**src/rtl/wbc_pkg.sv**
```systemverilog
// Shared types for the mult/div writeback collector.
// Entry layout and the tag width are reused by decode/scoreboard.
package wbc_pkg;
  localparam int VEC_WIDTH = 8;
  localparam int SCALAR_W  = 32;
  localparam int TAG_W     = 5;

  typedef logic [VEC_WIDTH*SCALAR_W-1:0] Vector_t;

  typedef struct packed {
    Vector_t                data;
    logic [TAG_W-1:0]       tag;
    logic [VEC_WIDTH-1:0]   mask;
  } WbEntry_t;
endpackage

```
**src/rtl/wbc_entry_ram.sv**
```systemverilog
// Result storage: DEPTH entries, one write port, async read.
// Data is not reset; occupancy is tracked by the owner.
module wbc_entry_ram
  import wbc_pkg::*;
#(
  parameter int DEPTH = 4,
  parameter int PW    = $clog2(DEPTH)
) (
  input  logic          clk,
  input  logic          we_i,
  input  logic [PW-1:0] waddr_i,
  input  WbEntry_t      wdata_i,
  input  logic [PW-1:0] raddr_i,
  output WbEntry_t      rdata_o
);

  WbEntry_t mem_q [DEPTH];

  always_ff @(posedge clk) begin
    if (we_i) begin
      mem_q[waddr_i] <= wdata_i;
    end
  end

  assign rdata_o = mem_q[raddr_i];

endmodule

```
**src/rtl/int_div_wb_collector.sv**
```systemverilog
// Writeback FIFO between the mult/div pipeline and the register file.
// Optional same-cycle bypass when empty: define WBC_BYPASS_EN.
module int_div_wb_collector
  import wbc_pkg::*;
#(
  parameter int DEPTH        = 4,
  parameter int STALL_MARGIN = 1
) (
  input  logic                          clk,
  input  logic                          rst,
  input  logic                          in_valid,
  input  logic [VEC_WIDTH*SCALAR_W-1:0] in_data,
  input  logic [TAG_W-1:0]              in_tag,
  input  logic [VEC_WIDTH-1:0]          in_mask,
  output logic                          stall,
  output logic                          wb_valid,
  input  logic                          wb_ready,
  output logic [VEC_WIDTH*SCALAR_W-1:0] wb_data,
  output logic [TAG_W-1:0]              wb_tag,
  output logic [VEC_WIDTH-1:0]          wb_mask,
  output logic [$clog2(DEPTH+1)-1:0]    count,
  output logic                          overflow_err
);

  localparam int PW = $clog2(DEPTH);
  localparam int CW = $clog2(DEPTH+1);
  localparam logic [CW-1:0] FULL_CNT = CW'(DEPTH);
  localparam logic [CW-1:0] STALL_TH = CW'(DEPTH - STALL_MARGIN);

  logic [PW-1:0] wr_ptr_q, rd_ptr_q;
  logic [CW-1:0] count_q, count_d;
  logic          stall_q, ovf_q;

  logic     empty, full, byp;
  logic     push, pop, drop;
  WbEntry_t wr_ent, head;

  assign empty = (count_q == '0);
  assign full  = (count_q == FULL_CNT);

`ifdef WBC_BYPASS_EN
  assign byp = empty & in_valid & wb_ready;
`else
  assign byp = 1'b0;
`endif

  assign pop  = ~empty & wb_ready;
  assign push = in_valid & (~full | pop) & ~byp;
  assign drop = in_valid & full & ~pop;

  always_comb begin
    count_d = count_q;
    if (push & ~pop) begin
      count_d = count_q + CW'(1);
    end else if (pop & ~push) begin
      count_d = count_q - CW'(1);
    end
  end

  always_ff @(posedge clk or negedge rst) begin
    if (!rst) begin
      wr_ptr_q <= '0;
      rd_ptr_q <= '0;
      count_q  <= '0;
      stall_q  <= 1'b0;
      ovf_q    <= 1'b0;
    end else begin
      if (push) wr_ptr_q <= wr_ptr_q + PW'(1);
      if (pop)  rd_ptr_q <= rd_ptr_q + PW'(1);
      count_q <= count_d;
      stall_q <= (count_d >= STALL_TH);
      if (drop) ovf_q <= 1'b1;
    end
  end

  assign wr_ent.data = in_data;
  assign wr_ent.tag  = in_tag;
  assign wr_ent.mask = in_mask;

  wbc_entry_ram #(.DEPTH(DEPTH)) u_ram (
    .clk     (clk),
    .we_i    (push),
    .waddr_i (wr_ptr_q),
    .wdata_i (wr_ent),
    .raddr_i (rd_ptr_q),
    .rdata_o (head)
  );

  // Empty FIFO reads as zero rather than stale storage.
  always_comb begin
    wb_valid = ~empty;
    wb_data  = empty ? '0 : head.data;
    wb_tag   = empty ? '0 : head.tag;
    wb_mask  = empty ? '0 : head.mask;
    if (byp) begin
      wb_valid = 1'b1;
      wb_data  = in_data;
      wb_tag   = in_tag;
      wb_mask  = in_mask;
    end
  end

  assign stall        = stall_q;
  assign count        = count_q;
  assign overflow_err = ovf_q;

endmodule

```
**config.mk**
```make
export PLATFORM = ihp-sg13g2
export DESIGN_NAME = int_div_wb_collector
export DESIGN_NICKNAME = d
export VERILOG_FILES = /design/src/rtl/wbc_pkg.sv /design/src/rtl/wbc_entry_ram.sv /design/src/rtl/int_div_wb_collector.sv
export SDC_FILE = /design/constraint.sdc
export NUM_CORES = 1
export LEC_CHECK = 0
export BUFFER_PORTS_ARGS = -buffer_cell sg13g2_buf_2
export CAP_MARGIN = 0
export CORE_MARGIN = 20
export CORE_UTILIZATION = 59
export CTS_CLUSTER_DIAMETER = 200
export DETAILED_ROUTE_END_ITERATION = 12
export PLACE_DENSITY = 0.83
export SETUP_SLACK_MARGIN = 0.3
export SLEW_MARGIN = 20
export SYNTH_ARGS = -nofsm -noshare
export SYNTH_HDL_FRONTEND = slang
export SYNTH_SLANG_ARGS = --single-unit
export TNS_END_PERCENT = 1
```
**constraint.sdc**
```tcl
create_clock -name clk -period 1.5 [get_ports clk]
set_clock_uncertainty 0.2 [all_clocks]
set_input_delay 0.3 -clock clk [delete_from_list [all_inputs] [get_ports clk]]
set_output_delay 0.3 -clock clk [all_outputs]
set_load 0.02 [all_outputs]
```
==> results of run 1 <==
placed cells by master (no fill, tap or decap), drive strengths merged, types with 2 or more instances in the layout:
cell	synthesis	routed
and2	271	271
buf	234	1188
dfrbpq	1085	1085
dlygate4sd3	0	270
inv	5	5
mux2	1077	1077
mux4	269	269
nand2	3	3
nand2b	2	2
nand3	4	4
nand3b	3	3
nand4	4	4
o21ai	5	5
tiehi	1	1076
xnor2	4	4
routing by layer:
metal / up-vias / part of all wire [%]
Metal2: 17500 / 57
Metal3: 1440 / 38
Metal4: 8 / 5.6
Metal5: - / 0.047
Metal1: 15700 / -
worst min-delay path by stage:
| stage | end | slack [ns] | depth (start not counted) |
|---|---|---|---|
| 3_5_place_dp | wr_ptr_q[1]$_DFFE_PN0P_ | 0.11 | 1 |
| 6_report | rd_ptr_q[0]$_DFFE_PN0P_ | 0.1 | 4 |
| 3_3_place_gp | wr_ptr_q[1]$_DFFE_PN0P_ | 0.1 | 1 |
| 5_1_grt | rd_ptr_q[0]$_DFFE_PN0P_ | 0.05 | 4 |
| 2_1_floorplan | u_ram.mem_q[1][258]$_DFFE_PP_ | 0.1 | 1 |
| 4_1_cts | rd_ptr_q[0]$_DFFE_PN0P_ | 0.04 | 4 |
power by group through the flow:
stage | Sequential (mW) | Clock (mW) | Combinational [mW]
floorplan | 62.6 | 0 | 35.4
detailed placement | 64.9 | 0 | 49.0
global route | 66.8 | 29.3 | 63.1
finish | 66.0 | 28.4 | 60.8
CTS | 64.8 | 27.8 | 54.4
global placement | 64.3 | 0 | 48.3
registers in the layout, summed over array words and instances, names as in the netlist:
signal and flops:
rd_ptr_q 2, stall 1, overflow_err 1, count 3
u_ram.mem_q 1076, wr_ptr_q 2
layout make-up:
cell class | count | area (um^2)
tie | 1076 | 7810
fill | 4079 | 29000
timing repair buffer | 1264 | 21700
sequential | 1085 | 53200
multi-input combinational | 1649 | 32700
inverter | 5 | 27.2
clock buffer | 194 | 8780
critical path, delay by kind of cell (launching register included):
kind	cells	cell delay, ns
AND/OR/NAND/NOR	1	0.13
flip-flops	1	0.21
multiplexers	1	0.28
buffers and inverters	5	0.45
kinds of logic after synthesis:
family                 synth area share, %
XOR/XNOR                            0.0793
other                              0.00793
AND/OR/NAND/NOR                       2.89
buffers and inverters                 6.25
AO/OA/AOI/OAI                       0.0853
flip-flops                            58.1
multiplexers                          32.6
metrics by stage:
stage / power [mW] / hold WS (ns) / instance area [um^2] / instances
after floorplan: 98.0 / 0.0987 / 99400 / 4049
after global placement: 113 / 0.0961 / 106000 / 4782
after detailed placement: 114 / 0.108 / 106000 / 4785
after CTS: 147 / 0.0382 / 122000 / 5256
after global routing: 159 / 0.0503 / 124000 / 5273
final: 155 / 0.0963 / 124000 / 5273
repair_timing:
| item | in CTS | in global routing |
|---|---|---|
| setup buffers | 7 | 15 |
| hold buffers | 270 | 0 |
| gates cloned | 0 | 0 |
| resized for setup | 285 | 203 |
| endpoints found under the hold margin | 1077 | 0 |
| setup endpoints to repair | 1351 | 1352 |
| pin swaps | 86 | 60 |
==> flow_summary.html, run 1 <==
<table>
<tr><th>Metric</th><th>Value</th></tr>
<tr><th colspan="2">Drt</th></tr>
<tr><td>Routed Wire Length</td><td>229 mm</td></tr>
<tr><td>Total iterations of the first detailed-routing run</td><td>5</td></tr>
<tr><td>WL Metal4</td><td>12.8 mm</td></tr>
<tr><td>First DRT Iteration DRCs</td><td>2535</td></tr>
<tr><td>DRT antenna net count</td><td>0</td></tr>
<tr><td>Detail-routed via count per cell</td><td>6.57</td></tr>
<tr><td>Wire length on Metal2</td><td>130 mm</td></tr>
<tr><td>Routed length on Metal3</td><td>86.5 mm</td></tr>
<tr><td>Number of vias after detailed routing</td><td>34700</td></tr>
<tr><td>Post-detailed-route wirelength per cell</td><td>43.5 um</td></tr>
<tr><td>DRC violations left</td><td>0</td></tr>
<tr><th colspan="2">Worst setup path</th></tr>
<tr><td>Worst setup path startpoint</td><td>rd_ptr_q[0]$_DFFE_PN0P_</td></tr>
<tr><td>Crit path arrival time</td><td>1.47 ns</td></tr>
<tr><td>Classification of the worst setup path</td><td>flip-flop to output port</td></tr>
<tr><td>Type of element capturing the critical path</td><td>output port</td></tr>
<tr><td>Reg-to-reg startpoint</td><td>count[1]$_DFF_PN0_</td></tr>
<tr><td>Ordered list of cells on the worst path</td><td>buf_16 &gt; buf_16 &gt; buf_16 &gt; buf_16 &gt; mux4_1 &gt; and2_2 &gt; buf_8</td></tr>
<tr><td>Critical path launch point type</td><td>flip-flop</td></tr>
<tr><td>End of the critical path</td><td>wb_data[203]</td></tr>
<tr><td>Reg-to-reg setup timing slack</td><td>-0.09 ns</td></tr>
<tr><td>CP most frequent cell</td><td>buf_16</td></tr>
<tr><td>Worst reg-to-reg path cell count</td><td>8</td></tr>
<tr><td>Critical Path Slowest Stage Cell</td><td>mux4_1</td></tr>
<tr><td>Destination of the worst register-to-register timing path</td><td>u_ram.mem_q[3][77]$_DFFE_PP_</td></tr>
<tr><td>Data required time at the worst endpoint</td><td>1.00 ns</td></tr>
<tr><td>Crit Path Max Fanout</td><td>8</td></tr>
<tr><td>Maximum cell stage delay along the critical path</td><td>0.28 ns</td></tr>
<tr><th colspan="2">Synthesis</th></tr>
<tr><td>Yosys reg bits</td><td>1085</td></tr>
<tr><td>Most used flip-flop cell after synthesis</td><td>dfrbpq_1</td></tr>
<tr><td>Leading post-synthesis cells by instance count</td><td>dfrbpq_1 (1085), mux2_1 (1077), and2_1 (271), mux4_1 (269), buf_16 (76)</td></tr>
<tr><td>Yosys cell types</td><td>25</td></tr>
<tr><td>Cell type with the largest total area after synthesis</td><td>dfrbpq_1</td></tr>
<tr><td>Syn Std Cell Area</td><td>0.0915 mm^2</td></tr>
<tr><td>Synth warnings</td><td>1</td></tr>
<tr><td>Cell with the most instances after synthesis</td><td>dfrbpq_1</td></tr>
<tr><td>Average instance area after synthesis</td><td>30.8 um^2</td></tr>
<tr><td>Proportion of netlist area held by the largest area contributor</td><td>58.1%</td></tr>
<tr><td>Dominant cells by area after synthesis</td><td>dfrbpq_1 (58%), mux2_1 (21%), mux4_1 (11%)</td></tr>
<tr><td>Cell count after synthesis</td><td>2974</td></tr>
<tr><td>Post-synthesis sequential area ratio</td><td>58.1%</td></tr>
<tr><th colspan="2">Global routing</th></tr>
<tr><td>Fraction of Metal3 tracks used by global routing</td><td>19.7%</td></tr>
<tr><td>Metal2 Track Usage GR</td><td>36.6%</td></tr>
<tr><td>Total routing usage reported by global routing</td><td>13.8%</td></tr>
<tr><td>Maximum number of pins on one net before global-route repair</td><td>17</td></tr>
<tr><td>Global Route Metal4 Usage</td><td>0.711%</td></tr>
<tr><td>Number of antenna violations at the first check in global routing</td><td>1</td></tr>
<tr><td>Overflow left after global routing</td><td>0</td></tr>
<tr><td>Most used routing layer</td><td>Metal2</td></tr>
<tr><td>Wire length of the first global-routing pass</td><td>301 mm</td></tr>
<tr><td>Number of global-route vias before repair</td><td>35100</td></tr>
<tr><th colspan="2">Clock network</th></tr>
<tr><td>Buffer levels on the longest clock path</td><td>4</td></tr>
<tr><td>Clock transition at path regs</td><td>0.02 ns</td></tr>
<tr><td>Clock Tree Root</td><td>buf_16</td></tr>
<tr><td>TritonCTS clock tree</td><td>built</td></tr>
<tr><td>CTS sink cnt</td><td>1085</td></tr>
<tr><td>TritonCTS Buffers</td><td>185</td></tr>
<tr><td>Clock Latency Late Sink</td><td>0.39 ns</td></tr>
<tr><td>H-tree depth</td><td>5</td></tr>
<tr><th colspan="2">STA</th></tr>
<tr><td>Total Negative Setup Slacks</td><td>-114.51 ns</td></tr>
<tr><td>Final worst slack</td><td>-0.474 ns</td></tr>
<tr><td>Max Transition Viols Final</td><td>0</td></tr>
<tr><td>F_max</td><td>0.507 GHz</td></tr>
<tr><td>Final Hold Viols</td><td>0</td></tr>
<tr><td>Share of the cycle needed by the critical path after routing</td><td>132%</td></tr>
<tr><td>Unrepaired setup endpoints after global routing</td><td>true</td></tr>
<tr><td>Number of max-fanout violations in the final report</td><td>1</td></tr>
<tr><td>Shortest clock period the worst path allows after layout</td><td>1.97 ns</td></tr>
<tr><td>Final setup fails</td><td>889</td></tr>
<tr><td>Slew at the pin closest to its max-slew limit</td><td>0.242 ns</td></tr>
<tr><td>Relative slew margins</td><td>90.4%</td></tr>
<tr><th colspan="2">Min path</th></tr>
<tr><td>Launch point of the worst hold path</td><td>wb_ready</td></tr>
<tr><td>Worst hold path type</td><td>input pin to flip-flop</td></tr>
<tr><th colspan="2">Placed design</th></tr>
<tr><td>Number of port buffers</td><td>547</td></tr>
<tr><td>Final weighted congestion of routability-driven global placement</td><td>0.569</td></tr>
<tr><td>Post-place setup slack</td><td>-0.451 ns</td></tr>
<tr><td>DPL Wire Length</td><td>130 mm</td></tr>
<tr><th colspan="2">Floorplan</th></tr>
<tr><td>Area of the placeable core</td><td>0.153 mm^2</td></tr>
<tr><td>Starting Density</td><td>59.8%</td></tr>
<tr><td>Total number of placement rows</td><td>103</td></tr>
<tr><td>Die extent in x</td><td>434 um</td></tr>
<tr><td>Well-tap cell count</td><td>0</td></tr>
<tr><td>Floorplan die height</td><td>434 um</td></tr>
<tr><td>Number of placed I/O pins</td><td>548</td></tr>
<tr><td>Die footprint</td><td>0.188 mm^2</td></tr>
<tr><th colspan="2">Power and ir drop</th></tr>
<tr><td>Portion of total power attributed to combinational logic</td><td>39.1%</td></tr>
<tr><td>Sequential share of power</td><td>42.5%</td></tr>
<tr><td>Clock power frac</td><td>18.3%</td></tr>
<tr><td>Net Sw Frac</td><td>26.3%</td></tr>
<tr><td>Peak supply drop</td><td>0.0366 V</td></tr>
<tr><td>P per Cell Area</td><td>1250 mW/mm^2</td></tr>
<tr><td>Power dissipated by switching net loads</td><td>40.9 mW</td></tr>
<tr><td>Static leakage</td><td>3320 nW</td></tr>
<tr><td>Internal power summed over all cells</td><td>114 mW</td></tr>
<tr><th colspan="2">Layout</th></tr>
<tr><td>Fraction of final layout cells sized beyond drive strength 1</td><td>22.5%</td></tr>
<tr><td>Antenna diode count</td><td>0</td></tr>
<tr><td>Area growth from synthesis to final layout</td><td>35.7%</td></tr>
<tr><td>Number of nets in the finished design</td><td>5539</td></tr>
<tr><td>Post-Route Utilization</td><td>81.1%</td></tr>
<tr><th colspan="2">Run status</th></tr>
<tr><td>Violated checks</td><td>max-fanout violations, negative setup slack</td></tr>
<tr><td>Outcome</td><td>complete, but fails checks</td></tr>
<tr><th colspan="2">Job</th></tr>
<tr><td>Max-cap viol count</td><td>0</td></tr>
</table>
Power figures use the tool's default switching activity.
==> run 2, diff against run 1 <==
--- a/config.mk
+++ b/config.mk
@@ -8,10 +8,10 @@
 export BUFFER_PORTS_ARGS = -buffer_cell sg13g2_buf_2
 export CAP_MARGIN = 0
 export CORE_MARGIN = 20
-export CORE_UTILIZATION = 59
+export CORE_UTILIZATION = 50
 export CTS_CLUSTER_DIAMETER = 200
 export DETAILED_ROUTE_END_ITERATION = 12
-export PLACE_DENSITY = 0.83
+export PLACE_DENSITY = 0.72
 export SETUP_SLACK_MARGIN = 0.3
 export SLEW_MARGIN = 20
 export SYNTH_ARGS = -nofsm -noshare
==> run 2 against run 1 <==
  * The run still ends with max-fanout violations, negative setup slack unresolved
  * Final cell count decreased by 0.17%
  * Largest power group unchanged
  * Non-clock buffer count down 9
  * Clock power shrank 2%
  * First-iteration DRC count fell by 60%
  * Sequential cell count did not move
  * Via count is 15% lower
  * Core utilization is 13 points lower
  * Power fell by 4.0%
  * Design area decreased by 0.77%
  * Wire length shrank 23%
  * Maximum frequency about the same
==> flow_summary.html, run 2 (synthesis gave the netlist of run 1 again) <==
<table>
<tr><th>Metric</th><th>Value</th></tr>
<tr><th colspan="2">Run status</th></tr>
<tr><td>Outcome</td><td>complete, but fails checks</td></tr>
<tr><td>Violated checks</td><td>max-fanout violations, negative setup slack</td></tr>
<tr><th colspan="2">Power and ir drop</th></tr>
<tr><td>Peak supply drop</td><td>0.0369 V</td></tr>
<tr><td>Static leakage</td><td>4930 nW</td></tr>
<tr><td>P per Cell Area</td><td>1210 mW/mm^2</td></tr>
<tr><th colspan="2">Drt</th></tr>
<tr><td>DRT antenna net count</td><td>0</td></tr>
<tr><td>Wire length on Metal2</td><td>95.2 mm</td></tr>
<tr><td>Detail-routed via count per cell</td><td>5.58</td></tr>
<tr><td>Routed Wire Length</td><td>177 mm</td></tr>
<tr><td>Number of vias after detailed routing</td><td>29400</td></tr>
<tr><td>Post-detailed-route wirelength per cell</td><td>33.5 um</td></tr>
<tr><td>First DRT Iteration DRCs</td><td>1006</td></tr>
<tr><td>Routed length on Metal3</td><td>79.1 mm</td></tr>
<tr><td>WL Metal4</td><td>2.27 mm</td></tr>
<tr><td>DRC violations left</td><td>0</td></tr>
<tr><td>Total iterations of the first detailed-routing run</td><td>5</td></tr>
<tr><th colspan="2">Global routing</th></tr>
<tr><td>Maximum number of pins on one net before global-route repair</td><td>17</td></tr>
<tr><td>Overflow left after global routing</td><td>0</td></tr>
<tr><td>Number of global-route vias before repair</td><td>33100</td></tr>
<tr><td>Wire length of the first global-routing pass</td><td>257 mm</td></tr>
<tr><td>Total routing usage reported by global routing</td><td>10.0%</td></tr>
<tr><td>Number of antenna violations at the first check in global routing</td><td>1</td></tr>
<tr><th colspan="2">Floorplan</th></tr>
<tr><td>Total number of placement rows</td><td>112</td></tr>
<tr><td>Die footprint</td><td>0.219 mm^2</td></tr>
<tr><td>Starting Density</td><td>50.6%</td></tr>
<tr><td>Die extent in x</td><td>468 um</td></tr>
<tr><td>Well-tap cell count</td><td>0</td></tr>
<tr><td>Area of the placeable core</td><td>0.181 mm^2</td></tr>
<tr><td>Floorplan die height</td><td>468 um</td></tr>
<tr><td>Number of placed I/O pins</td><td>548</td></tr>
<tr><th colspan="2">Placed design</th></tr>
<tr><td>DP Cell Count</td><td>4782</td></tr>
<tr><td>DPL Wire Length</td><td>129 mm</td></tr>
<tr><td>Post-place setup slack</td><td>-0.557 ns</td></tr>
<tr><td>Final weighted congestion of routability-driven global placement</td><td>0.552</td></tr>
<tr><td>Number of port buffers</td><td>547</td></tr>
<tr><th colspan="2">Worst setup path</th></tr>
<tr><td>Data required time at the worst endpoint</td><td>1.00 ns</td></tr>
<tr><td>Worst setup path startpoint</td><td>rd_ptr_q[0]$_DFFE_PN0P_</td></tr>
<tr><td>Critical path launch point type</td><td>flip-flop</td></tr>
<tr><td>Reg-to-reg startpoint</td><td>count[1]$_DFF_PN0_</td></tr>
<tr><td>Worst reg-to-reg path cell count</td><td>8</td></tr>
<tr><td>Crit Path Max Fanout</td><td>8</td></tr>
<tr><td>Classification of the worst setup path</td><td>flip-flop to output port</td></tr>
<tr><td>Type of element capturing the critical path</td><td>output port</td></tr>
<tr><td>Crit path arrival time</td><td>1.47 ns</td></tr>
<tr><th colspan="2">Clock network</th></tr>
<tr><td>CTS sink cnt</td><td>1085</td></tr>
<tr><td>Buffer levels on the longest clock path</td><td>4</td></tr>
<tr><td>TritonCTS clock tree</td><td>built</td></tr>
<tr><td>TritonCTS Buffers</td><td>185</td></tr>
<tr><td>Clock Latency Late Sink</td><td>0.41 ns</td></tr>
<tr><td>Clock Tree Root</td><td>buf_16</td></tr>
<tr><td>H-tree depth</td><td>5</td></tr>
<tr><td>Clock transition at path regs</td><td>0.02 ns</td></tr>
<tr><th colspan="2">STA</th></tr>
<tr><td>Max Transition Viols Final</td><td>0</td></tr>
<tr><td>F_max</td><td>0.507 GHz</td></tr>
<tr><td>Number of max-fanout violations in the final report</td><td>1</td></tr>
<tr><td>Shortest clock period the worst path allows after layout</td><td>1.97 ns</td></tr>
<tr><td>Share of the cycle needed by the critical path after routing</td><td>131%</td></tr>
<tr><td>Unrepaired setup endpoints after global routing</td><td>true</td></tr>
<tr><td>Final worst slack</td><td>-0.472 ns</td></tr>
<tr><td>Slew at the pin closest to its max-slew limit</td><td>0.360 ns</td></tr>
<tr><td>Relative slew margins</td><td>85.6%</td></tr>
<tr><td>Final setup fails</td><td>1221</td></tr>
<tr><td>Final Hold Viols</td><td>0</td></tr>
<tr><th colspan="2">Layout</th></tr>
<tr><td>Area growth from synthesis to final layout</td><td>34.6%</td></tr>
<tr><td>Most frequent cells in the layout</td><td>dfrbpq_1 (1083), mux2_1 (1077), tiehi (1076)</td></tr>
<tr><td>Most common library cell in the layout ignoring fill and taps</td><td>dfrbpq_1</td></tr>
<tr><td>Top register by number of flip-flops</td><td>u_ram.mem_q</td></tr>
<tr><td>Largest register FFs</td><td>1076</td></tr>
<tr><td>Fraction of final layout cells sized beyond drive strength 1</td><td>21.9%</td></tr>
<tr><td>Antenna diode count</td><td>0</td></tr>
<tr><td>Number of nets in the finished design</td><td>5530</td></tr>
<tr><td>Post-Layout Cell Count</td><td>5264</td></tr>
<tr><th colspan="2">Min path</th></tr>
<tr><td>Worst hold path type</td><td>flip-flop to flip-flop</td></tr>
<tr><td>Launch point of the worst hold path</td><td>u_ram.mem_q[1][83]$_DFFE_PP_</td></tr>
<tr><td>Worst Hold Depth</td><td>1</td></tr>
<tr><th colspan="2">Job</th></tr>
<tr><td>Max-cap viol count</td><td>0</td></tr>
</table>
[run 2: metal layers]
metal	up-vias	GRT usage, %	part of all wire [%]
Metal5	-	0	0.0079
Metal4	2	0.131	1.3
Metal2	13500	23.9	54
Metal1	15600	-	-
Metal3	250	16.8	45
[run 2: final timing paths]
kind	slack, ns	end
setup / recovery	-0.47	wb_data[122]
hold / removal	0.11	u_ram.mem_q[1][83]$_DFFE_PP_
setup reg to reg	-0.21	u_ram.mem_q[2][106]$_DFFE_PP_
hold reg to reg	0.11	u_ram.mem_q[1][83]$_DFFE_PP_
max in group asynchronous	0.56	overflow_err$_DFFE_PN0P_
min in group asynchronous	0.25	stall$_DFF_PN0_
[run 2: worst max-delay path, stage by stage (launching register included)]
cell	delay, ns
dfrbpq_2	0.24
buf_16	0.12
buf_4	0.11
buf_16	0.09
mux4_1	0.29
and2_1	0.10
buf_2	0.10
[run 2: power breakdown]
group / switching (mW) / total, mW / internal [mW]
Sequential: 5.07 / 64.4 / 59.3
Clock: 9.03 / 27.8 / 18.8
Combinational: 21.7 / 56.8 / 35.0
[run 2: cell type report]
| type | instances | area (um^2) |
|---|---|---|
| clock buffer | 194 | 8780 |
| fill | 7148 | 57700 |
| inverter | 5 | 27.2 |
| multi-input combinational | 1649 | 32600 |
| sequential | 1085 | 53200 |
| tie | 1076 | 7810 |
| timing repair buffer | 1255 | 20700 |
[run 2: timing repair]
item | 4_1_cts | 5_1_grt
setup buffers | 10 | 3
setup endpoints to repair | 1353 | 1353
resized for setup | 219 | 110
endpoints found under the hold margin | 1081 | 0
hold buffers | 272 | 0
pin swaps | 70 | 41
[run 2: through the flow]
| step | power (mW) | hold slack [ns] | area [um^2] | utilization, % | setup TNS [ns] |
|---|---|---|---|---|---|
| floorplan | 98.0 | 0.0987 | 99400 | - | 0 |
| global placement | 114 | 0.0998 | 106000 | 58.6 | -185.00 |
| detailed placement | 114 | 0.107 | 106000 | 58.6 | -205.44 |
| CTS | 146 | 0.00980 | 122000 | 67.4 | -199.47 |
| global route | 155 | 0.0556 | 123000 | 68.1 | -301.85 |
| finish | 149 | 0.113 | 123000 | 68.1 | -159.99 |
==> run 3, diff against run 2 <==
--- a/config.mk
+++ b/config.mk
@@ -5,9 +5,9 @@
 export SDC_FILE = /design/constraint.sdc
 export NUM_CORES = 1
 export LEC_CHECK = 0
-export BUFFER_PORTS_ARGS = -buffer_cell sg13g2_buf_2
+export BUFFER_PORTS_ARGS = -buffer_cell sg13g2_buf_4
 export CAP_MARGIN = 0
-export CORE_MARGIN = 20
+export CORE_MARGIN = 22
 export CORE_UTILIZATION = 50
 export CTS_CLUSTER_DIAMETER = 200
 export DETAILED_ROUTE_END_ITERATION = 12
==> run 3 against run 2 <==
  * The flow still finishes with violations (max-fanout violations, negative setup slack)
  * Power is 0.92% lower
  * Die area grew 1.7%
  * First-iteration DRC count is 2.5% higher
  * Critical path depth stayed put
  * Global-route usage down 0.19 points
  * Highest routed layer is now Metal4
==> flow_summary.html, run 3 (synthesis gave the netlist of run 1 again) <==
<table>
<tr><th>Metric</th><th>Value</th></tr>
<tr><th colspan="2">Drt</th></tr>
<tr><td>Routed length on Metal3</td><td>78.8 mm</td></tr>
<tr><td>Number of vias after detailed routing</td><td>29000</td></tr>
<tr><td>Total iterations of the first detailed-routing run</td><td>4</td></tr>
<tr><td>WL Metal4</td><td>1.48 mm</td></tr>
<tr><td>Wire length on Metal2</td><td>93.0 mm</td></tr>
<tr><td>Post-detailed-route wirelength per cell</td><td>33.0 um</td></tr>
<tr><td>Routed Wire Length</td><td>173 mm</td></tr>
<tr><td>DRT antenna net count</td><td>0</td></tr>
<tr><td>First DRT Iteration DRCs</td><td>1031</td></tr>
<tr><td>Detail-routed via count per cell</td><td>5.53</td></tr>
<tr><td>DRC violations left</td><td>0</td></tr>
<tr><th colspan="2">Global routing</th></tr>
<tr><td>Number of global-route vias before repair</td><td>33000</td></tr>
<tr><td>Maximum number of pins on one net before global-route repair</td><td>17</td></tr>
<tr><td>Number of antenna violations at the first check in global routing</td><td>0</td></tr>
<tr><td>Overflow left after global routing</td><td>0</td></tr>
<tr><td>Wire length of the first global-routing pass</td><td>257 mm</td></tr>
<tr><td>Total routing usage reported by global routing</td><td>9.86%</td></tr>
<tr><th colspan="2">Power and ir drop</th></tr>
<tr><td>Static leakage</td><td>4880 nW</td></tr>
<tr><td>P per Cell Area</td><td>1190 mW/mm^2</td></tr>
<tr><td>Peak supply drop</td><td>0.0456 V</td></tr>
<tr><th colspan="2">STA</th></tr>
<tr><td>Min Hold Slack</td><td>0.113 ns</td></tr>
<tr><td>Final setup fails</td><td>665</td></tr>
<tr><td>Max Transition Viols Final</td><td>0</td></tr>
<tr><td>Relative slew margins</td><td>84.6%</td></tr>
<tr><td>Final Hold Viols</td><td>0</td></tr>
<tr><td>Final worst slack</td><td>-0.446 ns</td></tr>
<tr><td>Share of the cycle needed by the critical path after routing</td><td>130%</td></tr>
<tr><td>F_max</td><td>0.514 GHz</td></tr>
<tr><td>Shortest clock period the worst path allows after layout</td><td>1.95 ns</td></tr>
<tr><td>Number of max-fanout violations in the final report</td><td>1</td></tr>
<tr><td>Unrepaired setup endpoints after global routing</td><td>true</td></tr>
<tr><td>Slew at the pin closest to its max-slew limit</td><td>0.386 ns</td></tr>
<tr><th colspan="2">Floorplan</th></tr>
<tr><td>Number of placed I/O pins</td><td>548</td></tr>
<tr><td>Die extent in x</td><td>472 um</td></tr>
<tr><td>Area of the placeable core</td><td>0.181 mm^2</td></tr>
<tr><td>Die footprint</td><td>0.223 mm^2</td></tr>
<tr><td>Total number of placement rows</td><td>112</td></tr>
<tr><td>Starting Density</td><td>50.6%</td></tr>
<tr><td>Well-tap cell count</td><td>0</td></tr>
<tr><td>Floorplan die height</td><td>472 um</td></tr>
<tr><th colspan="2">Worst setup path</th></tr>
<tr><td>Maximum cell stage delay along the critical path</td><td>0.29 ns</td></tr>
<tr><td>Crit path arrival time</td><td>1.45 ns</td></tr>
<tr><td>CP most frequent cell</td><td>buf_16</td></tr>
<tr><td>Reg-to-reg setup timing slack</td><td>-0.11 ns</td></tr>
<tr><td>Critical Path Slowest Stage Cell</td><td>mux4_1</td></tr>
<tr><td>Crit Path Max Fanout</td><td>8</td></tr>
<tr><td>Largest delay contributor family on the critical path</td><td>buffers and inverters</td></tr>
<tr><td>Type of element capturing the critical path</td><td>output port</td></tr>
<tr><td>Reg-to-reg startpoint</td><td>count[0]$_DFF_PN0_</td></tr>
<tr><td>Ordered list of cells on the worst path</td><td>buf_8 &gt; buf_16 &gt; buf_16 &gt; mux4_1 &gt; and2_1 &gt; buf_4</td></tr>
<tr><td>Critical path launch point type</td><td>flip-flop</td></tr>
<tr><td>Data required time at the worst endpoint</td><td>1.00 ns</td></tr>
<tr><td>Worst setup path startpoint</td><td>rd_ptr_q[0]$_DFFE_PN0P_</td></tr>
<tr><td>Classification of the worst setup path</td><td>flip-flop to output port</td></tr>
<tr><td>Buf+Inv Stages, Crit Path</td><td>4</td></tr>
<tr><th colspan="2">Layout</th></tr>
<tr><td>Largest register FFs</td><td>1076</td></tr>
<tr><td>Antenna diode count</td><td>0</td></tr>
<tr><td>Most common library cell in the layout ignoring fill and taps</td><td>dfrbpq_1</td></tr>
<tr><td>Top register by number of flip-flops</td><td>u_ram.mem_q</td></tr>
<tr><td>Fraction of final layout cells sized beyond drive strength 1</td><td>21.7%</td></tr>
<tr><td>Post-Route Utilization</td><td>68.6%</td></tr>
<tr><td>Most frequent cells in the layout</td><td>dfrbpq_1 (1083), mux2_1 (1077), tiehi (1076)</td></tr>
<tr><td>Post-Layout Cell Count</td><td>5252</td></tr>
<tr><td>Area growth from synthesis to final layout</td><td>35.6%</td></tr>
<tr><td>Number of nets in the finished design</td><td>5518</td></tr>
<tr><th colspan="2">Clock network</th></tr>
<tr><td>Buffer levels on the longest clock path</td><td>4</td></tr>
<tr><td>Clock Latency Late Sink</td><td>0.41 ns</td></tr>
<tr><td>H-tree depth</td><td>5</td></tr>
<tr><td>Clock Tree Root</td><td>buf_16</td></tr>
<tr><td>TritonCTS Buffers</td><td>185</td></tr>
<tr><td>TritonCTS clock tree</td><td>built</td></tr>
<tr><td>Clock transition at path regs</td><td>0.02 ns</td></tr>
<tr><td>CTS sink cnt</td><td>1085</td></tr>
<tr><th colspan="2">Min path</th></tr>
<tr><td>Launch point of the worst hold path</td><td>in_valid</td></tr>
<tr><td>Worst hold path type</td><td>input pin to flip-flop</td></tr>
<tr><th colspan="2">Placed design</th></tr>
<tr><td>DPL Wire Length</td><td>133 mm</td></tr>
<tr><td>Final weighted congestion of routability-driven global placement</td><td>0.552</td></tr>
<tr><td>DP Cell Count</td><td>4778</td></tr>
<tr><td>Post-place setup slack</td><td>-0.546 ns</td></tr>
<tr><td>Number of port buffers</td><td>547</td></tr>
<tr><th colspan="2">Run status</th></tr>
<tr><td>Violated checks</td><td>max-fanout violations, negative setup slack</td></tr>
<tr><td>Outcome</td><td>complete, but fails checks</td></tr>
<tr><th colspan="2">Job</th></tr>
<tr><td>Max-cap viol count</td><td>0</td></tr>
</table>
[run 3: cell count changes in the layout (fill, tap and decap cells not counted), sizes merged]
cell and change:
dlygate4sd3 -1, buf -11
[run 3: cell type report]
type                    instances  area (um^2)
flip-flops and latches       1085        53200
fillers                      7151        56800
multi-input cells            1649        32600
clock buffers                 194         8780
repair buffers               1243        21700
tie cells                    1076         7810
inverters                       5         27.2
[run 3: timing repair]
item                                    in CTS  in global routing
pin swaps                                    2                 57
setup buffers                                0                  9
endpoints found under the setup margin    1352               1352
hold buffers                               271                  0
resized for setup                          108                 91
hold endpoints to repair                  1079                  0
[run 3: metrics by stage]
step,total power [mW],TNS [ns],instance area [um^2]
after floorplan,98.0,0,99400
after global placement,117,-188.12,109000
after detailed placement,118,-209.48,109000
after CTS,148,-165.63,123000
after global routing,153,-230.05,124000
final,148,-110.12,124000
[run 3: report_power, final]
group          switching, mW  internal, mW
sequential              5.02          59.3
clock                   8.92          18.8
combinational           21.1          34.4
total                   35.1           113
[run 3: worst paths after layout]
check / to / cells after the start
setup / recovery: wb_data[27] / 6
hold / removal: wr_ptr_q[0]$_DFFE_PN0P_ / 4
setup reg to reg: u_ram.mem_q[3][173]$_DFFE_PP_ / 7
hold reg to reg: u_ram.mem_q[3][104]$_DFFE_PP_ / 1
max in group asynchronous: count[0]$_DFF_PN0_ / 3
min in group asynchronous: stall$_DFF_PN0_ / 2
[run 3: tightest hold or removal path: cells and delay by family]
kind / cells / cell delay, ns
xor gates and xnor gates: 1 / 0.06
and+or+nand+nor: 1 / 0.07
buffers and inverters: 2 / 0.24
[run 3: layer usage]
metal	track usage [%]	vias to the layer above	part of all wire [%]
Metal1	-	15600	-
Metal2	23.4	13300	54
Metal3	16.6	165	45
Metal4	0.0690	0	0.85
Metal5	0	-	0
